[config.mk]
export PLATFORM = asap7
export DESIGN_NAME = mul_arbiter
export DESIGN_NICKNAME = d
export VERILOG_FILES = /design/src/rtl/mul_arb_pkg.sv /design/src/rtl/mul_arbiter_mul.sv /design/src/rtl/mul_arbiter.sv
export SDC_FILE = /design/constraint.sdc
export NUM_CORES = 1
export LEC_CHECK = 0
export BUFFER_PORTS_ARGS = -buffer_cell BUFx2_ASAP7_75t_R
export CAP_MARGIN = 40
export CORE_UTILIZATION = 47
export CORNER = WC
export DETAILED_ROUTE_END_ITERATION = 10
export PLACE_DENSITY = 0.75
export RECOVER_POWER = 100
export SLEW_MARGIN = 10
export SYNTH_ARGS = -nofsm -noshare
export SYNTH_HDL_FRONTEND = slang
export SYNTH_SLANG_ARGS = --single-unit
[constraint.sdc]
# times in ps, capacitances in fF
create_clock -name clk -period 363 [get_ports clk]
set_input_delay 36.3 -clock clk [delete_from_list [all_inputs] [get_ports clk]]
set_output_delay 36.3 -clock clk [all_outputs]
set_load 5 [all_outputs]
[src/rtl/mul_arb_pkg.sv]
// Shared types and helpers for the shared-multiplier arbiter.
// Round-robin pick lives here so the top keeps only the datapath glue.
package mul_arb_pkg;

  localparam int OP_W    = 3;
  localparam int RES_W   = 5;
  localparam int CNT_W   = 8;
  localparam int MAX_REQ = 4;
  localparam int IDX_W   = 2;

  typedef enum logic [1:0] {
    IDLE = 2'd0,
    CALC = 2'd1,
    RESP = 2'd2
  } state_e;

  typedef struct packed {
    logic             found;
    logic [IDX_W-1:0] idx;
  } pick_t;

  // Scan downward so the smallest offset from ptr wins.
  function automatic pick_t rr_pick(
    input logic [MAX_REQ-1:0] v,
    input logic [IDX_W-1:0]   ptr,
    input int                 n
  );
    pick_t p;
    int    j;
    p = '0;
    for (int k = MAX_REQ - 1; k >= 0; k--) begin
      if (k < n) begin
        j = (int'(ptr) + k) % n;
        if (v[j]) begin
          p.found = 1'b1;
          p.idx   = IDX_W'(j);
        end
      end
    end
    return p;
  endfunction

endpackage

[src/rtl/mul_arbiter_mul.sv]
// 3-bit sign-magnitude multiplier datapath.
// Negative zero passes through unmodified.
module mul
  import mul_arb_pkg::*;
(
  input  logic [OP_W-1:0]  a,
  input  logic [OP_W-1:0]  b,
  output logic [RES_W-1:0] y
);

  logic [3:0] mag;

  assign mag = {2'b00, a[1:0]} * {2'b00, b[1:0]};
  assign y   = {a[2] ^ b[2], mag};

endmodule

[src/rtl/mul_arbiter.sv]
// Round-robin arbiter sharing one mul among NUM_REQ requesters.
// IDLE -> CALC -> RESP, results returned over valid/ready.
module mul_arbiter
  import mul_arb_pkg::*;
#(
  parameter int NUM_REQ = 2
) (
  input  logic                    clk,
  input  logic                    rst_n,
  input  logic [NUM_REQ-1:0]      req_valid,
  output logic [NUM_REQ-1:0]      req_ready,
  input  logic [OP_W*NUM_REQ-1:0] req_a,
  input  logic [OP_W*NUM_REQ-1:0] req_b,
  output logic [NUM_REQ-1:0]      rsp_valid,
  input  logic [NUM_REQ-1:0]      rsp_ready,
  output logic [RES_W-1:0]        rsp_data,
  output logic                    busy,
  output logic [CNT_W-1:0]        op_count
);

  state_e             state_q, state_d;
  logic [IDX_W-1:0]   ptr_q, ptr_d;
  logic [IDX_W-1:0]   gnt_q, gnt_d;
  logic [OP_W-1:0]    op_a_q, op_a_d;
  logic [OP_W-1:0]    op_b_q, op_b_d;
  logic [RES_W-1:0]   res_q, res_d;
  logic [CNT_W-1:0]   cnt_q, cnt_d;

  logic [MAX_REQ-1:0] vpad;
  pick_t              pick;
  logic [NUM_REQ-1:0] pick_oh;
  logic [NUM_REQ-1:0] gnt_oh;
  logic [OP_W-1:0]    sel_a;
  logic [OP_W-1:0]    sel_b;
  logic [RES_W-1:0]   mul_y;
  logic               req_hs;
  logic               rsp_hs;
  logic [IDX_W-1:0]   ptr_nxt;

  always_comb begin
    vpad               = '0;
    vpad[NUM_REQ-1:0]  = req_valid;
    pick               = rr_pick(vpad, ptr_q, NUM_REQ);
  end

  always_comb begin
    pick_oh = '0;
    gnt_oh  = '0;
    sel_a   = '0;
    sel_b   = '0;
    for (int i = 0; i < NUM_REQ; i++) begin
      pick_oh[i] = pick.found && (pick.idx == IDX_W'(i));
      gnt_oh[i]  = (gnt_q == IDX_W'(i));
      if (pick_oh[i]) begin
        sel_a = req_a[OP_W*i +: OP_W];
        sel_b = req_b[OP_W*i +: OP_W];
      end
    end
  end

  // Grant depends only on req_valid/ptr, never on the response side.
  assign req_ready = (state_q == IDLE && rst_n) ? pick_oh : '0;
  assign rsp_valid = (state_q == RESP) ? gnt_oh : '0;
  assign rsp_data  = res_q;
  assign busy      = (state_q != IDLE);
  assign op_count  = cnt_q;

  assign req_hs  = |(req_valid & req_ready);
  assign rsp_hs  = (state_q == RESP) && |(rsp_ready & gnt_oh);
  assign ptr_nxt = (gnt_q == IDX_W'(NUM_REQ - 1)) ? '0 : gnt_q + 1'b1;

  mul u_mul (
    .a (op_a_q),
    .b (op_b_q),
    .y (mul_y)
  );

  always_comb begin
    state_d = state_q;
    ptr_d   = ptr_q;
    gnt_d   = gnt_q;
    op_a_d  = op_a_q;
    op_b_d  = op_b_q;
    res_d   = res_q;
    cnt_d   = cnt_q;
    unique case (state_q)
      IDLE: begin
        if (req_hs) begin
          op_a_d  = sel_a;
          op_b_d  = sel_b;
          gnt_d   = pick.idx;
          state_d = CALC;
        end
      end
      CALC: begin
        res_d   = mul_y;
        state_d = RESP;
      end
      RESP: begin
        if (rsp_hs) begin
          ptr_d   = ptr_nxt;
          cnt_d   = cnt_q + 1'b1;
          state_d = IDLE;
        end
      end
      default: state_d = IDLE;
    endcase
  end

  always_ff @(posedge clk or negedge rst_n) begin
    if (!rst_n) begin
      state_q <= IDLE;
      ptr_q   <= '0;
      gnt_q   <= '0;
      op_a_q  <= '0;
      op_b_q  <= '0;
      res_q   <= '0;
      cnt_q   <= '0;
    end else begin
      state_q <= state_d;
      ptr_q   <= ptr_d;
      gnt_q   <= gnt_d;
      op_a_q  <= op_a_d;
      op_b_q  <= op_b_d;
      res_q   <= res_d;
      cnt_q   <= cnt_d;
    end
  end

endmodule
==> results of run 1 <==
## sequential cells by signal (all words and copies together), names as in the netlist
signal,flops
ptr_q,1
rsp_data,5
gnt_q,1
op_b_q,3
op_a_q,3
state_q,2
op_count,8
## layout by cell type, fill, tap and decap left out, drive strengths merged, types with 5 or more instances in the layout
| cell | count |
|---|---|
| TIEHI | 23 |
| OA21 | 10 |
| INV | 26 |
| AO221 | 6 |
| BUF | 58 |
| XNOR2 | 5 |
| DFFASRHQN | 23 |
| OAI21 | 7 |
| AND2 | 7 |
| OR3 | 5 |
## cell usage after synthesis
| master | instances |
|---|---|
| BUFx3 | 1 |
| OR5x1 | 1 |
| NAND2x2 | 1 |
| OA211x2 | 2 |
| XNOR2x2 | 1 |
| INVx3 | 1 |
| AND2x4 | 1 |
| TIEHIx1 | 1 |
| DFFASRHQNx1 | 23 |
| AO221x1 | 6 |
| OR4x1 | 4 |
| AO21x1 | 4 |
| OA21x2 | 10 |
| NOR2x1 | 1 |
| BUFx6f | 1 |
| XNOR2x1 | 4 |
| NAND2x1 | 3 |
| XOR2x2 | 1 |
| AND2x2 | 6 |
| AOI21x1 | 2 |
| INVx2 | 2 |
| OR3x1 | 5 |
| OAI21x1 | 7 |
| AND3x1 | 4 |
| INVx1 | 23 |
## logic make-up after synthesis
group	count (synthesis)
AO/OA/AOI/OAI	31
buffers and inverters	28
AND/OR/NAND/NOR	26
flip-flops	23
XOR/XNOR	6
other	1
## area by class of cell
class                           count  share of cell area [%]
Clock buffer                        4                    1.23
Inverter                           26                    5.05
Multi-Input combinational cell     63                    29.7
Sequential cell                    23                    36.8
Tap cell                           44                    5.42
Tie cell                           23                    4.25
Timing Repair Buffer               54                    17.5
## stage by stage
step           setup WS (ps)  utilization (%)  power [W]
2_1_floorplan          -11.5                -   0.000229
3_3_place_gp            12.0             63.0   0.000265
3_5_place_dp            1.96             63.0   0.000268
4_1_cts                -2.64             65.7   0.000302
5_1_grt                -8.48             66.5   0.000315
6_report               -1.86             66.5   0.000304
## timing repair
item	4_1_cts	5_1_grt
endpoints found under the setup margin	9	7
hold buffers	1	0
pin swaps	3	6
setup buffers	6	4
resized for setup	11	2
hold endpoints to repair	1	0
## per-layer routing
metal  share of wire, %  wire (µm)
M7                    0          0
M6                    0          0
M5                  5.9         19
M4                  8.7         28
M3                   49        158
M2                   36        116
## final timing paths
check / to / slack [ps] / start / cells past startpoint
min reg2reg: rsp_data[2] / 82 / rsp_data[2] / 1
max: rsp_valid[0] / -2 / state_q[1] / 5
max reg2reg: op_count[7] / -2 / state_q[1] / 6
min in group clk: ptr_q[0] / 12 / rsp_ready[0] / 4
min: rsp_data[2] / 9 / rst_n / 2
max in group asynchronous: op_count[0] / 314 / rst_n / 2
## power by group through the flow
| stage | clock (W) | sequential, W | combinational [W] |
|---|---|---|---|
| final | 0.0000254 | 0.000109 | 0.000170 |
| after global routing | 0.0000271 | 0.000111 | 0.000177 |
| after CTS | 0.0000259 | 0.000109 | 0.000167 |
| after detailed placement | 0 | 0.000113 | 0.000155 |
| after global placement | 0 | 0.000112 | 0.000154 |
| after floorplan | 0 | 0.000113 | 0.000116 |
==> impl_metrics.env, run 1 <==
export IMPL_worstPathCellList="BUFx3 > INVx4 > BUFx6f > AND3x1 > BUFx3"
export IMPL_start_util_pct=48.4
export IMPL_clkTransAtPathRegs_ps=57
export IMPL_ys_types=25
export IMPL_synthTopCellsByArea="DFFASRHQNx1 (51%), OA21x2 (5.9%), INVx1 (5.8%)"
export IMPL_yosysTopAreaCellShare_pct=50.6
export IMPL_p_per_area_nw_per_um2=12800
export IMPL_fp_row_count=22
export IMPL_violations="setup timing"
export IMPL_cts_tree="done"
export IMPL_grt_use_m3_pct=12.3
export IMPL_switching_share_pct=40.5
export IMPL_gp_congestion=0.517
export IMPL_m4_usage_pct=2.08
export IMPL_synth_seq_cells=23
export IMPL_drc=0
export IMPL_root_buffer="BUFx2"
export IMPL_stdcell_count=237
export IMPL_worstPathArrival_ps=329
export IMPL_worstPathMaxFanout=4
export IMPL_htreeDepth=1
export IMPL_max_freq_ghz=2.74
export IMPL_synth_area_um2=17.2
export IMPL_relSlewSlack_pct=53.2
export IMPL_ys_seq_area_share_pct=50.6
export IMPL_die_height_um=8.05
export IMPL_p_leak_nw=231
export IMPL_use_m2_pct=13.0
export IMPL_first_pass_iters=3
export IMPL_p_sw_w=0.000123
export IMPL_grt_first_pass_wirelength_um=524
export IMPL_synth_comb_area_leader="compound AO/OA/AOI/OAI gates"
export IMPL_combPwrFrac_pct=55.9
export IMPL_rsz0062_at_grt="true"
export IMPL_multi_input_area_um2=7.04
export IMPL_avgSynthCellArea_um2=0.150
export IMPL_die_width_um=8.05
export IMPL_finalInstanceArea_um2=23.7
export IMPL_cp_buffers_inverters=4
export IMPL_layout_drive_gt1_share_pct=43.0
export IMPL_p_int_w=0.000181
export IMPL_placed_area_um2=22.4
export IMPL_setup_tns_final_ps=-6.08
export IMPL_cp_top_family="buffers and inverters"
export IMPL_ir_drop_v=0.00408
export IMPL_seq_power_share_pct=35.8
export IMPL_cp_common_cell="BUFx3"
export IMPL_syn_to_final_growth_pct=37.6
export IMPL_required_ps=327
export IMPL_period_needed_ps=365
export IMPL_via_per_inst=5.49
export IMPL_antenna_cells=0
export IMPL_clkSinkCount=23
export IMPL_busiest_layer="M2"
export IMPL_coreArea_um2=35.6
export IMPL_hold_viol=0
export IMPL_critPathKind="reg2out"
export IMPL_cts_inserted_buffers=3
export IMPL_yosys_area_top_type="DFFASRHQNx1"
export IMPL_wl_per_cell_um=1.36
export IMPL_grt_max_degree=24
export IMPL_final_net_count=212
export IMPL_synth_simple_area_share_pct=14.4
export IMPL_vias=1302
export IMPL_synthXorXnorAreaFrac_pct=5.93
export IMPL_end_kind="primary output"
export IMPL_fill_cells=205
export IMPL_regArea_um2=8.72
export IMPL_cpPeakStageDelay_ps=104
export IMPL_worstSetupStartpointType="flop"
export IMPL_cap_violations=0
export IMPL_ys_warn_count=1
export IMPL_dp_hpwl_um=258
export IMPL_synthAdderAreaFrac_pct=0
export IMPL_holdWs_ps=8.62
export IMPL_worstMarginPinSlew_ps=150
export IMPL_cts_buffer_depth=2
export IMPL_dp_cells=223
export IMPL_worst_slack_ps=-1.86
export IMPL_hp_class="in2async"
export IMPL_clk_latency_ps=70
export IMPL_finalCritPeriodShare_pct=101
export IMPL_pwr_share_clk_pct=8.4
export IMPL_status="finished, violations left"
export IMPL_syn_instance_count=115
export IMPL_ant_nets=0
export IMPL_synth_compound_area_share_pct=20.5
export IMPL_die_area_um2=64.8
export IMPL_cpMaxStageDelayCell="DFFASRHQNx1"
export IMPL_io_pins=36
export IMPL_drt_iter0_drc=6
export IMPL_track_usage_pct=6.17
export IMPL_routed_wl_um=323
export IMPL_slew_viol_final=0
export IMPL_fin_skew_ps=6.40
export IMPL_portBuffers=35
export IMPL_grt_pass1_vias=1242
export IMPL_gr_total_overflow=0
export IMPL_setup_violations_final=4
No activity file was read; power rests on OpenSTA's default activity.
==> run 2: changes to the inputs <==
--- a/config.mk
+++ b/config.mk
@@ -7,6 +7,7 @@
 export LEC_CHECK = 0
 export BUFFER_PORTS_ARGS = -buffer_cell BUFx2_ASAP7_75t_R
 export CAP_MARGIN = 40
+export CORE_MARGIN = 1.5
 export CORE_UTILIZATION = 47
 export CORNER = WC
 export DETAILED_ROUTE_END_ITERATION = 10
==> constraint.sdc (replaced) <==
# times in ps, capacitances in fF
create_clock -name clk -period 363 [get_ports clk]
set_input_delay 36.3 -clock clk [delete_from_list [all_inputs] [get_ports clk]]
set_output_delay 36.3 -clock clk [all_outputs]
set_load 1 [all_outputs]
==> run 2 against run 1 <==
Net effect: the run now ends clean; combinational power decreased by 19%; power fell by 7.8%; first-iteration DRC count rose to 4.5 times the previous value; clock power is 31% higher; via count is 0.69% higher; sequential share of layout area increased by 0.39 points; count of clock-buffer cells in the layout unchanged; critical path depth increased by 1; maximum frequency up 3.1%; register-to-register slack better by 11 ps; critical endpoint is now op_count[2]; largest cell class unchanged.
==> impl_metrics.env, run 2 (synthesis gave the netlist of run 1 again) <==
export IMPL_status="complete, no violations"
export IMPL_worstSetupStartpointType="flop"
export IMPL_clkSinkCount=23
export IMPL_via_per_inst=5.65
export IMPL_hp_class="in2async"
export IMPL_dp_hpwl_um=287
export IMPL_routed_wl_um=351
export IMPL_worst_slack_ps=9.12
export IMPL_die_width_um=9.05
export IMPL_fill_cells=192
export IMPL_p_sw_w=0.0000983
export IMPL_max_freq_ghz=2.83
export IMPL_antenna_cells=0
export IMPL_portBuffers=35
export IMPL_setup_violations_final=0
export IMPL_critPathKind="reg2reg"
export IMPL_cts_buffer_depth=2
export IMPL_vias=1311
export IMPL_worstPathArrival_ps=401
export IMPL_clkTransAtPathRegs_ps=60
export IMPL_p_leak_nw=226
export IMPL_worstMarginPinSlew_ps=150
export IMPL_combPwrFrac_pct=48.7
export IMPL_seq_power_share_pct=39.4
export IMPL_r2r_cells=6
export IMPL_die_area_um2=81.9
export IMPL_regArea_um2=8.72
export IMPL_switching_share_pct=35.0
export IMPL_drt_iter0_drc=27
export IMPL_finalInstanceArea_um2=23.4
export IMPL_p_per_area_nw_per_um2=12000
export IMPL_cap_violations=0
export IMPL_largest_reg_flops=8
export IMPL_p_int_w=0.000182
export IMPL_root_buffer="BUFx2"
export IMPL_layout_drive_gt1_share_pct=42.6
export IMPL_layout_commonest_cell="BUFx2"
export IMPL_htreeDepth=1
export IMPL_pre_cts_ws_ps=5.43
export IMPL_multi_input_area_um2=7.06
export IMPL_clk_latency_ps=72
export IMPL_cpPeakStageDelay_ps=123
export IMPL_worstPathCellList="INVx3 > NAND2x2 > OR3x2 > BUFx3 > OAI21x1 > AND2x2"
export IMPL_worstPathMaxFanout=6
export IMPL_ant_nets=0
export IMPL_required_ps=410
export IMPL_m2_length_um=116
export IMPL_cp_depth=6
export IMPL_wl_per_cell_um=1.51
export IMPL_cts_tree="done"
export IMPL_final_net_count=209
export IMPL_die_height_um=9.05
export IMPL_start_util_pct=50.7
export IMPL_mostFrequentLayoutCells="BUFx2 (50), INVx1 (24), DFFASRHQNx1 (23), TIEHIx1 (23), OA21x2 (10)"
export IMPL_end_kind="flop"
export IMPL_io_pins=36
export IMPL_grt_first_pass_wirelength_um=567
export IMPL_cp_buffers_inverters=2
export IMPL_period_needed_ps=354
export IMPL_pwr_share_clk_pct=11.8
export IMPL_cpMaxStageDelayCell="DFFASRHQNx1"
export IMPL_hold_viol=0
export IMPL_first_pass_iters=2
export IMPL_fp_row_count=21
export IMPL_grt_max_degree=24
export IMPL_fin_skew_ps=7.30
export IMPL_wl_m3_um=175
export IMPL_holdWs_ps=4.58
export IMPL_slew_viol_final=0
export IMPL_grt_pass1_vias=1273
export IMPL_gr_total_overflow=0
export IMPL_m4_length_um=34
export IMPL_track_usage_pct=5.51
export IMPL_post_route_util_pct=69.0
export IMPL_cp_top_family="flip-flops"
export IMPL_relSlewSlack_pct=53.2
export IMPL_gp_congestion=0.505
export IMPL_cts_inserted_buffers=3
export IMPL_syn_to_final_growth_pct=36.2
export IMPL_rsz0062_at_grt="true"
export IMPL_finalCritPeriodShare_pct=97.5
export IMPL_drc=0
export IMPL_placed_area_um2=22.3
export IMPL_coreArea_um2=34.0
export IMPL_ir_drop_v=0.00365
==> run 2: cell types whose count changed in the layout (fill, tap and decap cells not counted), sizes merged <==
cell,before,now
BUF,58,55
==> run 2: routing by layer <==
layer  global-route usage [%]  vias to the layer above  part of all wire, %
M6                          0                        0                    0
M3                       11.2                       77                   50
M5                       2.40                        0                  6.8
M4                       2.52                       25                  9.7
M7                          0                        -                    0
M1                          -                      502                    -
M2                       11.0                      707                   33
==> run 2: final timing paths <==
kind / startpoint / endpoint / slack (ps)
max: state_q[1] / op_count[2] / 9
min: rst_n / rsp_data[2] / 5
max reg2reg: state_q[1] / op_count[2] / 9
min reg2reg: rsp_data[2] / rsp_data[2] / 80
max in group asynchronous: rst_n / state_q[1] / 317
min in group clk: rsp_ready[0] / ptr_q[0] / 10
==> run 2: stage by stage <==
| stage | setup TNS [ps] | cells | power (W) |
|---|---|---|---|
| 2_1_floorplan | -17.9 | 137 | 0.000203 |
| 3_3_place_gp | 0 | 220 | 0.000238 |
| 3_5_place_dp | 0 | 220 | 0.000241 |
| 4_1_cts | -1.57 | 226 | 0.000275 |
| 5_1_grt | -10.4 | 232 | 0.000292 |
| 6_report | 0 | 232 | 0.000281 |
==> run 2: area by class of cell <==
type | count | share of cell area, %
well taps | 42 | 5.22
clock buffers | 4 | 1.80
flip-flops and latches | 23 | 37.2
tie cells | 23 | 4.29
repair buffers | 51 | 16.4
inverters | 26 | 5.04
multi-input cells | 63 | 30.1
==> run 2: repair_timing <==
item                                   4_1_cts  5_1_grt
hold buffers                                 1        0
gates resized for setup                      2        4
pin swaps                                    0        7
endpoints found under the hold margin        1        0
setup endpoints to repair                    7        7
cloned                                       0        0
setup buffers                                1        6
==> run 2: worst reg2reg max path, stage delays in order, from the launching register on <==
cell and delay, ps:
DFFASRHQNx1 123, INVx3 30, NAND2x2 19, OR3x2 68, BUFx3 40, OAI21x1 18, AND2x2 31
==> run 2: power by group through the flow <==
stage	clock network (W)	logic (W)	registers, W
6_report	0.0000332	0.000137	0.000111
3_3_place_gp	0	0.000126	0.000112
4_1_cts	0.0000333	0.000131	0.000111
2_1_floorplan	0	0.0000901	0.000113
3_5_place_dp	0	0.000128	0.000113
5_1_grt	0.0000353	0.000144	0.000113
==> run 3: changes to the inputs <==
--- a/config.mk
+++ b/config.mk
@@ -8,10 +8,10 @@
 export BUFFER_PORTS_ARGS = -buffer_cell BUFx2_ASAP7_75t_R
 export CAP_MARGIN = 40
 export CORE_MARGIN = 1.5
-export CORE_UTILIZATION = 47
+export CORE_UTILIZATION = 40
 export CORNER = WC
 export DETAILED_ROUTE_END_ITERATION = 10
-export PLACE_DENSITY = 0.75
+export PLACE_DENSITY = 0.66
 export RECOVER_POWER = 100
 export SLEW_MARGIN = 10
 export SYNTH_ARGS = -nofsm -noshare
==> run 3 against run 2 <==
Net effect: the flow now finishes with violations (setup timing); largest power group unchanged; worst hold slack improved by 3.1 ps; combinational power rose by 6%; sequential share of layout area fell by 0.59 points; critical path type unchanged; register-to-register slack got worse by 11 ps; utilization fell by 10 points; worst setup slack got worse by 11 ps; largest cell class unchanged; count of clock-buffer cells in the layout did not move; clock skew fell by 1.6 ps.
==> impl_metrics.env, run 3 (synthesis gave the netlist of run 1 again) <==
export IMPL_finalCritPeriodShare_pct=101
export IMPL_hp_class="in2async"
export IMPL_clkTransAtPathRegs_ps=58
export IMPL_timing_rr_start="state_q[1]"
export IMPL_fin_skew_ps=5.70
export IMPL_end_kind="flop"
export IMPL_worstPathCellList="BUFx3 > INVx4 > NAND2x2 > OR3x2 > OR4x1 > XNOR2x1"
export IMPL_dp_hpwl_um=274
export IMPL_htreeDepth=1
export IMPL_max_freq_ghz=2.74
export IMPL_coreArea_um2=40.6
export IMPL_gp_congestion=0.504
export IMPL_worstMarginPinSlew_ps=155
export IMPL_drt_iter0_drc=46
export IMPL_worstPathMaxFanout=6
export IMPL_pre_cts_ws_ps=11.5
export IMPL_ir_drop_v=0.00401
export IMPL_worstReg2RegEnd="op_count[7]"
export IMPL_r2r_cells=6
export IMPL_clkSinkCount=23
export IMPL_clk_latency_ps=70
export IMPL_required_ps=407
export IMPL_routed_wl_um=343
export IMPL_root_buffer="BUFx2"
export IMPL_grt_first_pass_wirelength_um=555
export IMPL_rsz0062_at_grt="true"
export IMPL_cap_violations=0
export IMPL_worstPathArrival_ps=410
export IMPL_portBuffers=35
export IMPL_slew_viol_final=0
export IMPL_cts_buffer_depth=2
export IMPL_track_usage_pct=4.74
export IMPL_violations="setup timing"
export IMPL_antenna_cells=0
export IMPL_fp_row_count=23
export IMPL_syn_to_final_growth_pct=38.4
export IMPL_ant_nets=0
export IMPL_mostFrequentLayoutCells="BUFx2 (47), INVx1 (23), DFFASRHQNx1 (23), TIEHIx1 (23), OA21x2 (10)"
export IMPL_relSlewSlack_pct=51.5
export IMPL_layout_commonest_cell="BUFx2"
export IMPL_cpMaxStageDelayCell="DFFASRHQNx1"
export IMPL_p_leak_nw=233
export IMPL_hold_viol=0
export IMPL_die_area_um2=91.4
export IMPL_cts_inserted_buffers=3
export IMPL_cts_tree="done"
export IMPL_period_needed_ps=365
export IMPL_holdWs_ps=7.70
export IMPL_grt_max_degree=24
export IMPL_first_pass_iters=2
export IMPL_status="finished, violations left"
export IMPL_largest_reg_flops=8
export IMPL_cpPeakStageDelay_ps=108
export IMPL_worstSetupStartpointType="flop"
export IMPL_die_width_um=9.56
export IMPL_grt_pass1_vias=1247
export IMPL_worst_slack_ps=-2.33
export IMPL_layout_drive_gt1_share_pct=44.0
export IMPL_r2r_setup_slack_ps=-2
export IMPL_final_net_count=210
export IMPL_critPathKind="reg2reg"
export IMPL_via_per_inst=5.43
export IMPL_setup_violations_final=2
export IMPL_start_util_pct=42.4
export IMPL_wl_per_cell_um=1.45
export IMPL_io_pins=36
export IMPL_gr_total_overflow=0
export IMPL_drc=0
export IMPL_vias=1288
export IMPL_p_per_area_nw_per_um2=11700
export IMPL_die_height_um=9.56
[run 3: layer usage]
layer  global-route usage (%)  wire length (µm)
M7                          0                 0
M4                       2.46                30
M5                       1.99                19
M2                       9.65               122
M3                       9.17               170
M6                          0                 0
[run 3: area by class of cell]
cell class,instances,area (µm²)
fillers,229,16.8
flip-flops and latches,23,8.72
multi-input cells,63,7.28
repair buffers,52,3.98
well taps,46,1.34
inverters,26,1.21
tie cells,23,1.01
clock buffers,4,0.292
[run 3: through the flow]
step                util (%)  cell area [µm²]  cells  total power, W  setup TNS [ps]
finish                  58.7             23.8    237        0.000279           -3.33
global route            58.7             23.8    237        0.000292           -77.4
CTS                     56.8             23.0    232        0.000268           -19.4
detailed placement      55.3             22.4    224        0.000240               0
global placement        55.3             22.4    224        0.000239               0
floorplan                  -             18.2    137        0.000203           -17.9
[run 3: how the worst max path moves through the flow]
stage              endpoint  startpoint  depth (start not counted)  slack [ps]
6_report        op_count[7]  state_q[1]                          6          -2
4_1_cts        req_ready[1]  state_q[1]                          4          -5
3_5_place_dp    op_count[7]    gnt_q[0]                          5          11
5_1_grt         op_count[7]  state_q[1]                          6         -15
2_1_floorplan   op_count[4]  state_q[1]                          6          -9
3_3_place_gp    op_count[2]    gnt_q[0]                          6          17
[run 3: where the power goes]
group	leakage (nW)	internal (W)	switching, W
registers	55.6	0.0000909	0.0000184
logic	174	0.0000807	0.0000636
clock network	3.77	0.00000876	0.0000167
[run 3: timing repair]
| action | CTS | global route |
|---|---|---|
| gates resized for setup | 1 | 12 |
| endpoints found under the hold margin | 1 | 0 |
| cloned | 0 | 0 |
| hold buffers | 1 | 0 |
| pin swaps | 1 | 4 |
| setup buffers | 3 | 5 |
| setup endpoints to repair | 2 | 9 |
[run 3: critical path, delay by kind of cell (launching register included)]
kind          cells  cell delay (ps)
simple gates      3              152
flops             1              108
buf+inv           2               57
xor+xnor          1               21
